<file path="src/rtl/if_fetch_stage.sv">
// ---------------------------------------------------------------------------
// if_fetch_stage
// Instruction-fetch stage. It holds the PC and the IF/ID pipeline register,
// and keeps at most one request to instruction memory outstanding. It also
// honours the hazard-unit stall inputs and flushes on EX branch redirects.
//
// Ports
//   clk, rst        : clock and synchronous active-high reset
//   pc_write        : 0 stalls the PC (hazard unit)
//   if_id_write     : 0 holds the IF/ID register (hazard unit)
//   branch_taken    : one-cycle redirect pulse from EX
//   branch_target   : redirect address (low two bits ignored)
//   imem_req        : fetch request valid (combinational)
//   imem_addr       : fetch address, word aligned (combinational)
//   imem_gnt        : memory accepts the request this cycle
//   imem_rvalid     : in-order response valid
//   imem_rdata      : response instruction word
//   pc_if_id        : IF/ID registered PC
//   instr_if_id     : IF/ID registered instruction
//   valid_if_id     : IF/ID holds a real instruction
//   fetch_busy      : a request is in flight or a response is parked
// ---------------------------------------------------------------------------
module if_fetch_stage #(
    parameter int              XLEN      = 32,
    parameter logic [XLEN-1:0] RESET_PC  = 32'h0000_0000,
    parameter logic [XLEN-1:0] NOP_INSTR = 32'h0000_0013
) (
    input  logic            clk,
    input  logic            rst,
    input  logic            pc_write,
    input  logic            if_id_write,
    input  logic            branch_taken,
    input  logic [XLEN-1:0] branch_target,
    output logic            imem_req,
    output logic [XLEN-1:0] imem_addr,
    input  logic            imem_gnt,
    input  logic            imem_rvalid,
    input  logic [XLEN-1:0] imem_rdata,
    output logic [XLEN-1:0] pc_if_id,
    output logic [XLEN-1:0] instr_if_id,
    output logic            valid_if_id,
    output logic            fetch_busy
);

    typedef enum logic [1:0] {
        FETCH = 2'b00,
        WAIT  = 2'b01,
        HOLD  = 2'b10,
        DRAIN = 2'b11
    } state_t;

    state_t          state_r, state_nxt_s;
    logic [XLEN-1:0] pc_r, pc_nxt_s;
    logic [XLEN-1:0] hold_r, hold_nxt_s;
    logic [XLEN-1:0] pc_if_id_nxt_s, instr_if_id_nxt_s;
    logic            valid_if_id_nxt_s;
    logic            advance_s;
    logic [XLEN-1:0] pc_plus4_s;
    logic [XLEN-1:0] redirect_pc_s;
    logic [1:0]      unused_tgt_s;

    assign advance_s     = pc_write & if_id_write;
    // Modulo-2^XLEN increment: wraps from the top word back to zero.
    assign pc_plus4_s    = pc_r + XLEN'(3'd4);
    assign redirect_pc_s = {branch_target[XLEN-1:2], 2'b00};
    assign unused_tgt_s  = branch_target[1:0];

    // A redirect suppresses the request so no grant can race the new PC.
    assign imem_req   = (state_r == FETCH) && !branch_taken;
    assign imem_addr  = pc_r;
    assign fetch_busy = (state_r != FETCH);

    // Next-state, next-PC, hold buffer and IF/ID update selection.
    always_comb begin
        state_nxt_s       = state_r;
        pc_nxt_s          = pc_r;
        hold_nxt_s        = hold_r;
        pc_if_id_nxt_s    = pc_if_id;
        instr_if_id_nxt_s = instr_if_id;
        valid_if_id_nxt_s = valid_if_id;

        if (branch_taken) begin
            // Redirect wins over stalls and over any response this cycle.
            pc_nxt_s          = redirect_pc_s;
            hold_nxt_s        = {XLEN{1'b0}};
            pc_if_id_nxt_s    = {XLEN{1'b0}};
            instr_if_id_nxt_s = NOP_INSTR;
            valid_if_id_nxt_s = 1'b0;
            case (state_r)
                FETCH:   state_nxt_s = FETCH;
                WAIT:    state_nxt_s = imem_rvalid ? FETCH : DRAIN;
                HOLD:    state_nxt_s = FETCH;
                DRAIN:   state_nxt_s = imem_rvalid ? FETCH : DRAIN;
                default: state_nxt_s = FETCH;
            endcase
        end else begin
            case (state_r)
                FETCH: begin
                    // PC stays put at grant; it advances on delivery.
                    if (imem_req && imem_gnt) begin
                        state_nxt_s = WAIT;
                    end else begin
                        state_nxt_s = FETCH;
                    end
                end
                WAIT: begin
                    if (imem_rvalid && advance_s) begin
                        pc_if_id_nxt_s    = pc_r;
                        instr_if_id_nxt_s = imem_rdata;
                        valid_if_id_nxt_s = 1'b1;
                        pc_nxt_s          = pc_plus4_s;
                        state_nxt_s       = FETCH;
                    end else if (imem_rvalid) begin
                        // Park the word until the hazard unit releases.
                        hold_nxt_s  = imem_rdata;
                        state_nxt_s = HOLD;
                    end else begin
                        state_nxt_s = WAIT;
                    end
                end
                HOLD: begin
                    if (advance_s) begin
                        pc_if_id_nxt_s    = pc_r;
                        instr_if_id_nxt_s = hold_r;
                        valid_if_id_nxt_s = 1'b1;
                        pc_nxt_s          = pc_plus4_s;
                        state_nxt_s       = FETCH;
                    end else begin
                        state_nxt_s = HOLD;
                    end
                end
                DRAIN: begin
                    // The killed request's data is discarded.
                    if (imem_rvalid) begin
                        state_nxt_s = FETCH;
                    end else begin
                        state_nxt_s = DRAIN;
                    end
                end
                default: state_nxt_s = FETCH;
            endcase
        end
    end

    // State, PC, hold buffer and IF/ID registers with synchronous reset.
    always_ff @(posedge clk) begin
        if (rst) begin
            state_r     <= FETCH;
            pc_r        <= RESET_PC;
            hold_r      <= {XLEN{1'b0}};
            pc_if_id    <= {XLEN{1'b0}};
            instr_if_id <= NOP_INSTR;
            valid_if_id <= 1'b0;
        end else begin
            state_r     <= state_nxt_s;
            pc_r        <= pc_nxt_s;
            hold_r      <= hold_nxt_s;
            pc_if_id    <= pc_if_id_nxt_s;
            instr_if_id <= instr_if_id_nxt_s;
            valid_if_id <= valid_if_id_nxt_s;
        end
    end

endmodule

</file>
<file path="config.mk">
export PLATFORM = asap7
export DESIGN_NAME = if_fetch_stage
export DESIGN_NICKNAME = d
export VERILOG_FILES = /design/src/rtl/if_fetch_stage.sv
export SDC_FILE = /design/constraint.sdc
export NUM_CORES = 1
export LEC_CHECK = 0
export ABC_CLOCK_PERIOD_IN_PS = 810
export BUFFER_PORTS_ARGS = -buffer_cell BUFx2_ASAP7_75t_R
export CELL_PAD_IN_SITES_DETAIL_PLACEMENT = 1
export CELL_PAD_IN_SITES_GLOBAL_PLACEMENT = 1
export CORE_MARGIN = 1.5
export CORE_UTILIZATION = 45
export CORNER = TC
export DETAILED_ROUTE_END_ITERATION = 7
export PLACE_DENSITY_LB_ADDON = 0.1
export SLEW_MARGIN = 30
export SYNTH_ARGS = -nofsm -noshare
export SYNTH_HDL_FRONTEND = slang
export SYNTH_SLANG_ARGS = --single-unit
</file>
<file path="constraint.sdc">
# times in ps, capacitances in fF
create_clock -name clk -period 810 [get_ports clk]
set_clock_uncertainty 15 [all_clocks]
set_input_delay 121.5 -clock clk [delete_from_list [all_inputs] [get_ports clk]]
set_output_delay 121.5 -clock clk [all_outputs]
set_load 1 [all_outputs]
</file>
Word-level counts from Yosys, hierarchy flattened
Cells that the tools add are included.
W data, S select, Z words.
{ "totals": {"elab_cells": 52, "reg_bits": 131, "input_bits": 71} }
{ "op_classes": {"bitwise_logic": 2, "reduce_logical": 14, "n_addsub": 1, "mux": 21, "n_eq_ne": 7} }
{ "op_table": {"columns": ["operator", "count"], "rows": [
  ["$mux W32", 7],
  ["$pmux W32 S2", 3],
  ["$add A32 B3 Y32 const B", 1],
  ["$mux W2", 5],
  ["$reduce_and A3 Y1", 3],
  ["$pmux W2 S4", 1],
  ["$ne A3 B3 Y1 const B", 2],
  ["$reduce_or A2 Y1", 3],
  ["$eq A2 B2 Y1 const B", 2],
  ["$ne A2 B2 Y1 const B", 2],
  ["$pmux W2 S2", 1],
  ["$reduce_bool A2 Y1", 2],
  ["$logic_and A1 B1 Y1", 3],
  ["$mux W1", 3],
  ["$reduce_bool A3 Y1", 1],
  ["$eq A2 B1 Y1 const B", 1],
  ["$logic_not A2 Y1", 1],
  ["$pmux W1 S2", 1],
  ["$and A1 B1 Y1", 1],
  ["$logic_not A1 Y1", 1],
  ["$not A1 Y1", 1]
]} }

Depth between registers and ports, before layout
Gate-level depths: netlist of the first run.
{ "logic_depth": {"ltp_word": 6, "ltp_mapped": 9} }

Least setup slack after synthesis of the first run
OpenSTA, ideal clock, no wires.
{ "synth_path": {"kind": "register to register", "startpoint": "reg pc_r[4], in the netlist imem_addr[4]", "endpoint": "reg pc_r[21], in the netlist imem_addr[21]", "stages_incl_launch_ff": 8, "path_slack_ps": 445.2, "arrival_time_ps": 329.2, "setup_time_ps": 20.6, "path_cell_list": "DFFHQNx1 -> OR5x1 -> OR4x1 -> BUFx6f -> OR4x1 -> OR4x1 -> OA211x2 -> AOI211x1"} }
{ "synth_between": {"elab_chain_cells": 4, "elab_cells_between_ends": 5, "classes_between": "1 x add/sub; 4 x mux"} }
{ "synth_lines": {"columns": ["item", "line_no", "text"], "rows": [
  ["start, declared", "53", "logic [XLEN-1:0] pc_r, pc_nxt_s;"],
  ["start signal, assigned", "156", "pc_r <= pc_nxt_s;"],
  ["$add A32 B3 Y32 (*)", "64", "assign pc_plus4_s = pc_r + XLEN'(3'd4);"],
  ["$mux W32 (on tied branches)", "122, 107", null],
  ["$pmux W32 S2 (*)", "97", "case (state_r)"],
  ["$mux W32 (*)", "82", "if (branch_taken) begin"]
]} }
Every way passes the cells marked *; elsewhere a longest branch is shown, timed or not. The select of a mux whose other input is x is not followed.
A chain may end at the register's enable or synchronous reset.

Final worst setup path of the first run
{ "layout_path": {"startpoint": "in branch_taken", "endpoint": "out imem_req"} }
{ "layout_between": {"elab_chain_cells": 2} }
{ "layout_lines": {"columns": ["item", "line_no", "text"], "rows": [
  ["start, declared", "32", "input logic branch_taken,"],
  ["$logic_not A1 Y1", "69", "assign imem_req = (state_r == FETCH) && !branch_taken;"],
  ["$logic_and A1 B1 Y1", "69", null],
  ["end, declared", "34", "output logic imem_req,"]
]} }
No other way between the ends.

==> impl_results.md, run 1 <==
* GPL Wtd Cong at 0.533
* Post-synth ARST share at 0
* Crit start category: input port
* Mapped Area at 88.7 um2
* CP most frequent cell: BUFx2
* CP max-delay cell: BUFx2
* Antenna Nets Post-Route at 0
* Die width at 17.0 um
* Clk Latency, worst-skew pair at 83 ps
* Rel. slew slack at 0.356
* Syn_area_per_cell at 0.124 um2
* CP Capture Type: output port
* Core ar. at 193 um2
* Hpwl dp at 1.58 mm
* Largest net degree at the start of global routing at 73
* Leakage at 101 nW
* Synth area leaders: DFFHQNx1 42%, OA211x2 13%, NAND2x1 11%
* Drc violations at 0
* Sink Count at 127
* Slew Limit Fails at 0
* CP bufs+invs at 3
* Worst min path class: in2reg
* Seq/Total Area, Yosys at 0.418
* TritonCTS Buffers at 17
* Diodes inserted at 0
* Most instantiated library cell after synthesis: DFFHQNx1
* Post-CTS Setup Bufs at 0
* Clock buffer depth at 2
* Cell Chain, Critical Path: BUFx2 > INVx1 > AND3x1 > BUFx2
* Ys Warns at 1
* Status: finished, final reports clean
* Fillers at 1,388
* Max-Cap Viols at 0
* Die Span Y at 17.0 um
* Kind of critical path: in2out
* CTS tree: done
* Resize count post-CTS at 0
* IO Pins at 170
* Die area at 290 um2
* Yosys top cell area share at 0.418
* DR WL/cell at 2.37 um
* Drt via density at 7.30
* VDD IR max at 1240 uV
* Drt first pass iters at 4
* RSZ-0062 raised after global routing: no
* First-pass GRT wire length at 3.50 mm
* CP max stage delay at 85 ps
* Worst Path Required at 674 ps
* Cell accounting for the most synthesized area: DFFHQNx1
* Worst-path maximum fanout at 48
* Post-synth top cells: 127 x DFFHQNx1, 112 x NAND2x1, 100 x INVx1
* # H-tree levels at 4
* Worst path arrival time at 368 ps
* Slew @ Worst Pin at 206 ps
* Area delta synth->final at 18.9%
* Register bit total from synthesis at 127
* Cell total after placement at 931
* Distinct cells, synth at 27
* Synth Instances at 715
* Vias at 7,009
* Hold buffers post-CTS at 0
* Final setup fails at 0
* Period utilization at 0.623
* Tmin final at 505 ps
* Crit-path leading delay family: buffers and inverters
* Main synth FF type: DFFHQNx1
* Layout cell share with drive strength beyond 1 at 0.394
* Total congestion overflow at 0
* Total Neg Setup Slack at 0 ps
* Gr usage total at 0.0948
* Row count at 51
* Starting DRC count in detailed routing at 232
* DRT Wirelength at 2.28 mm
* F_max at 1.98 GHz
* Root buffer cell: BUFx4
* Hold Vio Cnt, Final at 0
* Clk slew on worst S/H paths at 14 ps
* Starting Density at 0.460
* Port-buffer cells at 163
* Post-route insts no fill at 960
* Vias in the first global route at 6,811
* Nets at 919
* P per Cell Area at 4240 nW/um2
-- per-stage QoR --
stage,power (W),util,setup slack (ps),hold slack (ps),instance area [um2]
after floorplan,0.000230,-,445,48.1,88.8
after global placement,0.000242,0.519,316,49.9,99.9
after detailed placement,0.000243,0.519,312,51.5,99.9
after CTS,0.000449,0.547,314,42.2,105
after global routing,0.000458,0.547,296,39.4,105
final,0.000447,0.547,305,44.7,105
-- layout by cell type (no fill, tap or decap), drive strengths merged, types with 2 or more instances in the layout --
master | synthesis | layout
AND2 | 15 | 15
AND3 | 6 | 6
AO21 | 75 | 75
AO22 | 12 | 12
AO221 | 2 | 2
AO32 | 14 | 14
AOI21 | 6 | 6
BUF | 60 | 199
DFFHQN | 127 | 127
INV | 100 | 101
NAND2 | 112 | 112
NOR2 | 18 | 18
OA21 | 5 | 5
OA211 | 99 | 99
OAI21 | 5 | 5
OR2 | 10 | 10
OR3 | 22 | 22
OR4 | 13 | 13
OR5 | 3 | 3
TIELO | 1 | 4
XNOR2 | 7 | 7
-- logic make-up (layout without fill, tap and decap cells) --
group / Yosys count / count (layout) / share of synthesized area
AOI/OAI and AO/OA: 220 / 220 / 0.269
xor gates and xnor gates: 7 / 7 / 0.0128
buffers and inverters: 160 / 300 / 0.0995
DFF: 127 / 127 / 0.418
other: 1 / 4 / 0.000493
and+or+nand+nor: 200 / 200 / 0.201
-- power by group --
| part | internal (W) | switching, W | total (W) |
|---|---|---|---|
| clock network | 0.000136 | 0.0000735 | 0.000210 |
| logic | 0.0000194 | 0.0000206 | 0.0000400 |
| registers | 0.000192 | 0.00000510 | 0.000197 |
| total | 0.000348 | 0.0000992 | 0.000447 |
-- layout make-up --
| cell class | instances | area (um2) | share of cell area |
|---|---|---|---|
| Tap cell | 102 | 2.97 | 0.0282 |
| Tie cell | 4 | 0.175 | 0.00166 |
| Sequential cell | 127 | 37.0 | 0.351 |
| Inverter | 100 | 4.37 | 0.0415 |
| Multi-Input combinational cell | 427 | 42.8 | 0.406 |
| Clock buffer | 28 | 5.41 | 0.0513 |
| Clock inverter | 1 | 0.0729 | 0.000692 |
| Timing Repair Buffer | 171 | 12.6 | 0.119 |
-- flip-flops by register name, indices dropped and copies added (netlist names) --
register / cells
hold_r: 32
instr_if_id: 32
state_r: 2
valid_if_id: 1
imem_addr: 30
pc_if_id: 30
-- worst reg2reg max path, stage by stage, from the launching register on --
cell and delay, ps:
DFFHQNx1 65, INVx1 17, AND2x2 79, OAI21x1 133
BUFx3 80, OR2x2 39, XNOR2x2 35, AO21x1 20
-- per-layer routing --
| metal | track usage | routed length (um) |
|---|---|---|
| M2 | 0.213 | 931 |
| M3 | 0.177 | 1020 |
| M4 | 0.0419 | 210 |
| M5 | 0.0345 | 119 |
| M6 | 0 | 0 |
| M7 | 0 | 0 |
-- final timing paths --
check,start,to,slack (ps),depth (start not counted)
setup reg to reg,state_r[1],imem_addr[12],321,7
hold / removal,branch_target[11],imem_addr[11],45,2
hold reg to reg,instr_if_id[1],instr_if_id[1],53,2
setup / recovery,branch_taken,imem_req,305,4
No activity file was read; power rests on OpenSTA's default activity.
==> inputs of run 2 (changes only) <==
--- a/config.mk
+++ b/config.mk
@@ -5,12 +5,12 @@
 export SDC_FILE = /design/constraint.sdc
 export NUM_CORES = 1
 export LEC_CHECK = 0
-export ABC_CLOCK_PERIOD_IN_PS = 810
+export ABC_CLOCK_PERIOD_IN_PS = 510
 export BUFFER_PORTS_ARGS = -buffer_cell BUFx2_ASAP7_75t_R
 export CELL_PAD_IN_SITES_DETAIL_PLACEMENT = 1
 export CELL_PAD_IN_SITES_GLOBAL_PLACEMENT = 1
 export CORE_MARGIN = 1.5
-export CORE_UTILIZATION = 45
+export CORE_UTILIZATION = 42
 export CORNER = TC
 export DETAILED_ROUTE_END_ITERATION = 7
 export PLACE_DENSITY_LB_ADDON = 0.1
==> constraint.sdc (replaced) <==
# times in ps, capacitances in fF
create_clock -name clk -period 510 [get_ports clk]
set_clock_uncertainty 15 [all_clocks]
set_input_delay 76.5 -clock clk [delete_from_list [all_inputs] [get_ports clk]]
set_output_delay 76.5 -clock clk [all_outputs]
set_load 1 [all_outputs]
==> impl_results.md, run 2 (synthesis results as in run 1) <==
* GPL Wtd Cong at 0.538 (+0.98%)
* Status: finished, final reports clean
* Largest net degree at the start of global routing at 65 (-11%)
* Max-Cap Viols at 0 (unchanged)
* Placed Area at 100 um2 (+0.50%)
* Sink Count at 127 (unchanged)
* Die Span Y at 17.5 um (+2.9%)
* Drt via density at 7.21 (-1.2%)
* F_max at 2.51 GHz
* Total congestion overflow at 0 (unchanged)
* Leakage at 102 nW (+1.6%)
* Hold buffers post-CTS at 7 (+7)
* Die width at 17.5 um (+2.9%)
* Worst-path maximum fanout at 9 (-81%)
* Final setup fails at 0 (unchanged)
* Vias in the first global route at 6,801 (-0.15%)
* Slew @ Worst Pin at 169 ps (-36.9 ps)
* Regs by FF count: hold_r (32), instr_if_id (32)
* Row count at 53 (+3.9%)
* Cell area after layout at 107 um2 (+1.2%)
* Die area at 307 um2 (+5.9%)
* Setup ws final at 111 ps (-194 ps)
* Drt first pass iters at 4 (unchanged)
* Layout cell share with drive strength beyond 1 at 0.403 (+0.00905)
* Nets at 930 (+1.2%)
* Vias at 7,046 (+0.53%)
* # H-tree levels at 4 (unchanged)
* Diodes inserted at 0 (unchanged)
* First-pass GRT wire length at 3.52 mm (+0.54%)
* Clock buffer depth at 2 (unchanged)
* Resize count post-CTS at 0 (unchanged)
* VDD IR max at 3080 uV (+150%)
* CP Capture Type: flop
* Starting DRC count in detailed routing at 204 (-12%)
* DR WL/cell at 2.36 um (-0.58%)
* Final total power at 0.000716 W (+60%)
* Area delta synth->final at 20.3%
* CTS tree: done
* TritonCTS Buffers at 17 (unchanged)
* RSZ-0062 raised after global routing: no
* Worst min path class: in2reg
* P per Cell Area at 6720 nW/um2 (+58%)
* Hold Vio Cnt, Final at 0 (unchanged)
* Slew Limit Fails at 0 (unchanged)
* Starting Density at 0.428 (-0.0323)
* Total Neg Setup Slack at 0 ps (unchanged)
* DRT Wirelength at 2.31 mm (+1.2%)
* Clk slew on worst S/H paths at 14 ps (about the same)
* Worst path arrival time at 449 ps (+81 ps)
* Worst Path Required at 560 ps (-113 ps)
* Antenna Nets Post-Route at 0 (unchanged)
* Post-CTS Setup Bufs at 0 (unchanged)
* Root buffer cell: BUFx4
* Drc violations at 0 (unchanged)
* Period utilization at 0.782
* Most frequent cells in the layout: 173 x BUFx2, 127 x DFFHQNx1, 112 x NAND2x1
* Clk Latency, worst-skew pair at 83 ps (about the same)
* Rel. slew slack at 0.471 (+0.115)
* Hpwl dp at 1.62 mm (+2.0%)
* Gr usage total at 0.0897 (-0.00508)
* Core ar. at 207 um2 (+7.5%)
* Place WS at 118 ps (-194 ps)
* Port-buffer cells at 163 (unchanged)
* Kind of critical path: reg2reg
* Tmin final at 399 ps
* IO Pins at 170 (unchanged)
* Most common cell after layout, fill and taps aside: BUFx2
* Crit start category: flop
==> run 2: cell types whose count changed in the layout (fill, tap and decap cells not counted), sizes merged <==
cell and delta:
INV +4, BUF +9
==> run 2: critical path: stages, from the launching register on <==
cell      delay, ps
DFFHQNx1         66
OR5x1            64
OR4x1            70
OR4x1            70
OR4x1            44
OA211x2          36
AOI211x1         15
==> run 2: layout make-up <==
cell class	count	area, um2
Multi-Input combinational cell	427	42.8
Clock buffer	26	5.23
Clock inverter	5	0.423
Sequential cell	127	37.0
Tie cell	4	0.175
Timing Repair Buffer	182	13.5
Tap cell	106	3.09
Inverter	100	4.37
Fill cell	1500	100
==> run 2: per-stage QoR <==
stage | instances | util | hold slack [ps]
6_report | 977 | 0.515 | 5.24
5_1_grt | 977 | 0.515 | 0.467
4_1_cts | 976 | 0.515 | 0.359
3_5_place_dp | 938 | 0.485 | 50.2
3_3_place_gp | 938 | 0.485 | 49.6
2_1_floorplan | 718 | - | 48.1
==> run 2: final timing paths <==
kind | startpoint | end | slack, ps | cells past startpoint
setup / recovery | imem_addr[4] | imem_addr[21] | 111 | 6
hold / removal | branch_target[17] | imem_addr[17] | 5 | 3
setup reg to reg | imem_addr[4] | imem_addr[21] | 111 | 6
hold reg to reg | instr_if_id[0] | instr_if_id[0] | 50 | 2
==> run 2: report_power, final <==
group	internal, W	total, W	switching (W)	leakage [nW]
sequential	0.000305	0.000313	0.00000861	28.0
clock	0.000216	0.000339	0.000123	8.28
combinational	0.0000316	0.0000644	0.0000327	66.1
==> run 2: routing by layer <==
layer,wire length [um],GRT usage,vias up
M1,-,-,2708
M2,939,0.199,3819
M3,1030,0.170,409
M4,214,0.0382,110
M5,117,0.0334,0
M6,0,0,0
M7,0,0,-
==> inputs of run 3 (changes only) <==
--- a/config.mk
+++ b/config.mk
@@ -5,7 +5,7 @@
 export SDC_FILE = /design/constraint.sdc
 export NUM_CORES = 1
 export LEC_CHECK = 0
-export ABC_CLOCK_PERIOD_IN_PS = 510
+export ABC_CLOCK_PERIOD_IN_PS = 389
 export BUFFER_PORTS_ARGS = -buffer_cell BUFx2_ASAP7_75t_R
 export CELL_PAD_IN_SITES_DETAIL_PLACEMENT = 1
 export CELL_PAD_IN_SITES_GLOBAL_PLACEMENT = 1
==> constraint.sdc (replaced) <==
# times in ps, capacitances in fF
create_clock -name clk -period 389 [get_ports clk]
set_clock_uncertainty 15 [all_clocks]
set_input_delay 58.35 -clock clk [delete_from_list [all_inputs] [get_ports clk]]
set_output_delay 58.35 -clock clk [all_outputs]
set_load 1 [all_outputs]
==> impl_results.md, run 3 (synthesis results as in run 1) <==
* Gr usage total at 0.0920 (+0.00224)
* # H-tree levels at 4 (unchanged)
* Port-buffer cells at 163 (unchanged)
* Resize count post-CTS at 0 (unchanged)
* Vias in the first global route at 7,119 (+4.7%)
* Tmin final at 380 ps (-19.4 ps)
* Total congestion overflow at 0 (unchanged)
* Most frequent cells in the layout: 239 x BUFx2, 127 x DFFHQNx1, 112 x NAND2x1
* Clock buffer depth at 2 (unchanged)
* Global routing usage on M3 at 0.181 (+0.0111)
* Starting DRC count in detailed routing at 217 (+6.4%)
* Drc violations at 0 (unchanged)
* Worst min path class: in2reg
* Die width at 17.5 um (unchanged)
* Area delta synth->final at 27.8%
* Starting Density at 0.428 (unchanged)
* Drt via density at 6.78 (-5.9%)
* Reg-to-reg startpoint: imem_addr[3]
* Die area at 307 um2 (unchanged)
* Hold Vio Cnt, Final at 0 (unchanged)
* CP max-delay cell: DFFHQNx1
* F_max at 2.63 GHz (+5.1%)
* Crit start category: flop
* GPL Wtd Cong at 0.542 (+0.71%)
* Clk slew on worst S/H paths at 15 ps (about the same)
* Slew @ Worst Pin at 140 ps (-29.1 ps)
* Period utilization at 0.976 (+0.194)
* Worst path arrival time at 434 ps (-15 ps)
* Global routing M2 resource utilization at 0.202 (+0.00361)
* Final setup fails at 0 (unchanged)
* Drt first pass iters at 4 (unchanged)
* Crit-path leading delay family: simple AND/OR/NAND/NOR gates
* Cell Chain, Critical Path: OR5x1 > OR4x1 > OR4x1 > OR4x1 > OA211x2 > AOI211x1 > BUFx2
* VDD IR max at 2870 uV (-7.0%)
* Regs by FF count: hold_r (32), instr_if_id (32)
* Max-Cap Viols at 0 (unchanged)
* Reg-to-Reg End: imem_addr[21]
* R2r setup slk at 9 ps (-102 ps)
* Layout cell share with drive strength beyond 1 at 0.452 (+0.0491)
* Rel. slew slack at 0.562 (+0.0911)
* Worst-path maximum fanout at 8 (-1)
* RSZ-0062 raised after global routing: no
* Largest net degree at the start of global routing at 65 (unchanged)
* Die Span Y at 17.5 um (unchanged)
* Post-CTS Setup Bufs at 0 (unchanged)
* CP most frequent cell: OR4x1
* P per Cell Area at 8860 nW/um2 (+32%)
* IO Pins at 170 (unchanged)
* Clk Latency, worst-skew pair at 84 ps (about the same)
* TritonCTS Buffers at 17 (unchanged)
* Placed Area at 101 um2 (+1.0%)
* Antenna Nets Post-Route at 0 (unchanged)
* Status: finished, final reports clean
* DR WL/cell at 2.23 um (-5.4%)
* Root buffer cell: BUFx4
* GR peak layer: M2
* Total Neg Setup Slack at 0 ps (unchanged)
* Worst reg2reg path depth at 7 (+1)
* CP bufs+invs at 1 (+1)
* Slew Limit Fails at 0 (unchanged)
* CP Capture Point: imem_addr[21]
* Kind of critical path: reg2reg
* CP Depth at 7 (+1)
* Most common cell after layout, fill and taps aside: BUFx2
* Nets at 1,007 (+8.3%)
* Diodes inserted at 0 (unchanged)
* Hpwl dp at 1.65 mm (+2.2%)
* CTS tree: done
* CP Capture Type: flop
* Leakage at 110 nW (+7.9%)
* Core ar. at 207 um2 (unchanged)
* Worst Path Required at 444 ps (-117 ps)
* Vias at 7,157 (+1.6%)
* GR Util M4 at 0.0399 (+0.00166)
* Cell area after layout at 113 um2 (+6.3%)
* DRT Wirelength at 2.36 mm (+2.2%)
* Row count at 53 (unchanged)
* CP startpoint: imem_addr[3]
* Hold buffers post-CTS at 71 (+64)
* Sink Count at 127 (unchanged)
* CP max stage delay at 63 ps (-6 ps)
* First-pass GRT wire length at 3.63 mm (+3.1%)
==> run 3: layout make-up <==
class / instances / area, um2
Fill cell: 1515 / 93.8
Multi-Input combinational cell: 427 / 42.8
Sequential cell: 127 / 37.0
Timing Repair Buffer: 259 / 19.5
Clock buffer: 29 / 6.18
Inverter: 100 / 4.37
Tap cell: 106 / 3.09
Clock inverter: 3 / 0.219
Tie cell: 4 / 0.175
==> run 3: layer usage <==
layer / routed length (um) / vias to the layer above
M1: - / 2862
M2: 941 / 3842
M3: 1120 / 352
M4: 205 / 101
M5: 89 / 0
M6: 0 / 0
M7: 0 / -
==> run 3: worst min path at each step <==
stage | from | endpoint | slack, ps | cells after the start
after floorplan | instr_if_id[0] | instr_if_id[0] | 48 | 2
after global placement | instr_if_id[1] | instr_if_id[1] | 50 | 2
after detailed placement | instr_if_id[0] | instr_if_id[0] | 51 | 2
after CTS | branch_target[29] | imem_addr[29] | 0.02 | 3
after global routing | branch_target[15] | imem_addr[15] | 3 | 3
final | branch_target[15] | imem_addr[15] | 7 | 3
==> run 3: worst register-to-register path, stage delays in order, from the launching register on <==
cell and delay (ps):
DFFHQNx1 63, OR5x1 60, OR4x1 46, OR4x1 63, OR4x1 44, OA211x2 37
AOI211x1 15, BUFx2 22
==> run 3: per-stage QoR <==
stage	worst slack [ps]	instances	total power [W]	hold WS, ps	utilization
after floorplan	24.2	718	0.000478	48.1	-
after global placement	35.3	948	0.000506	49.9	0.490
after detailed placement	32.4	948	0.000508	51.0	0.490
after CTS	11.8	1051	0.00101	0.0237	0.546
after global routing	2.14	1055	0.00103	2.59	0.547
final	9.34	1055	0.00100	6.51	0.547
==> run 3: where the power goes <==
group | total [W] | leakage [nW] | internal [W] | switching [W]
Combinational | 0.0000990 | 73.0 | 0.0000515 | 0.0000475
Clock | 0.000495 | 9.49 | 0.000332 | 0.000164
Sequential | 0.000410 | 28.0 | 0.000399 | 0.0000101
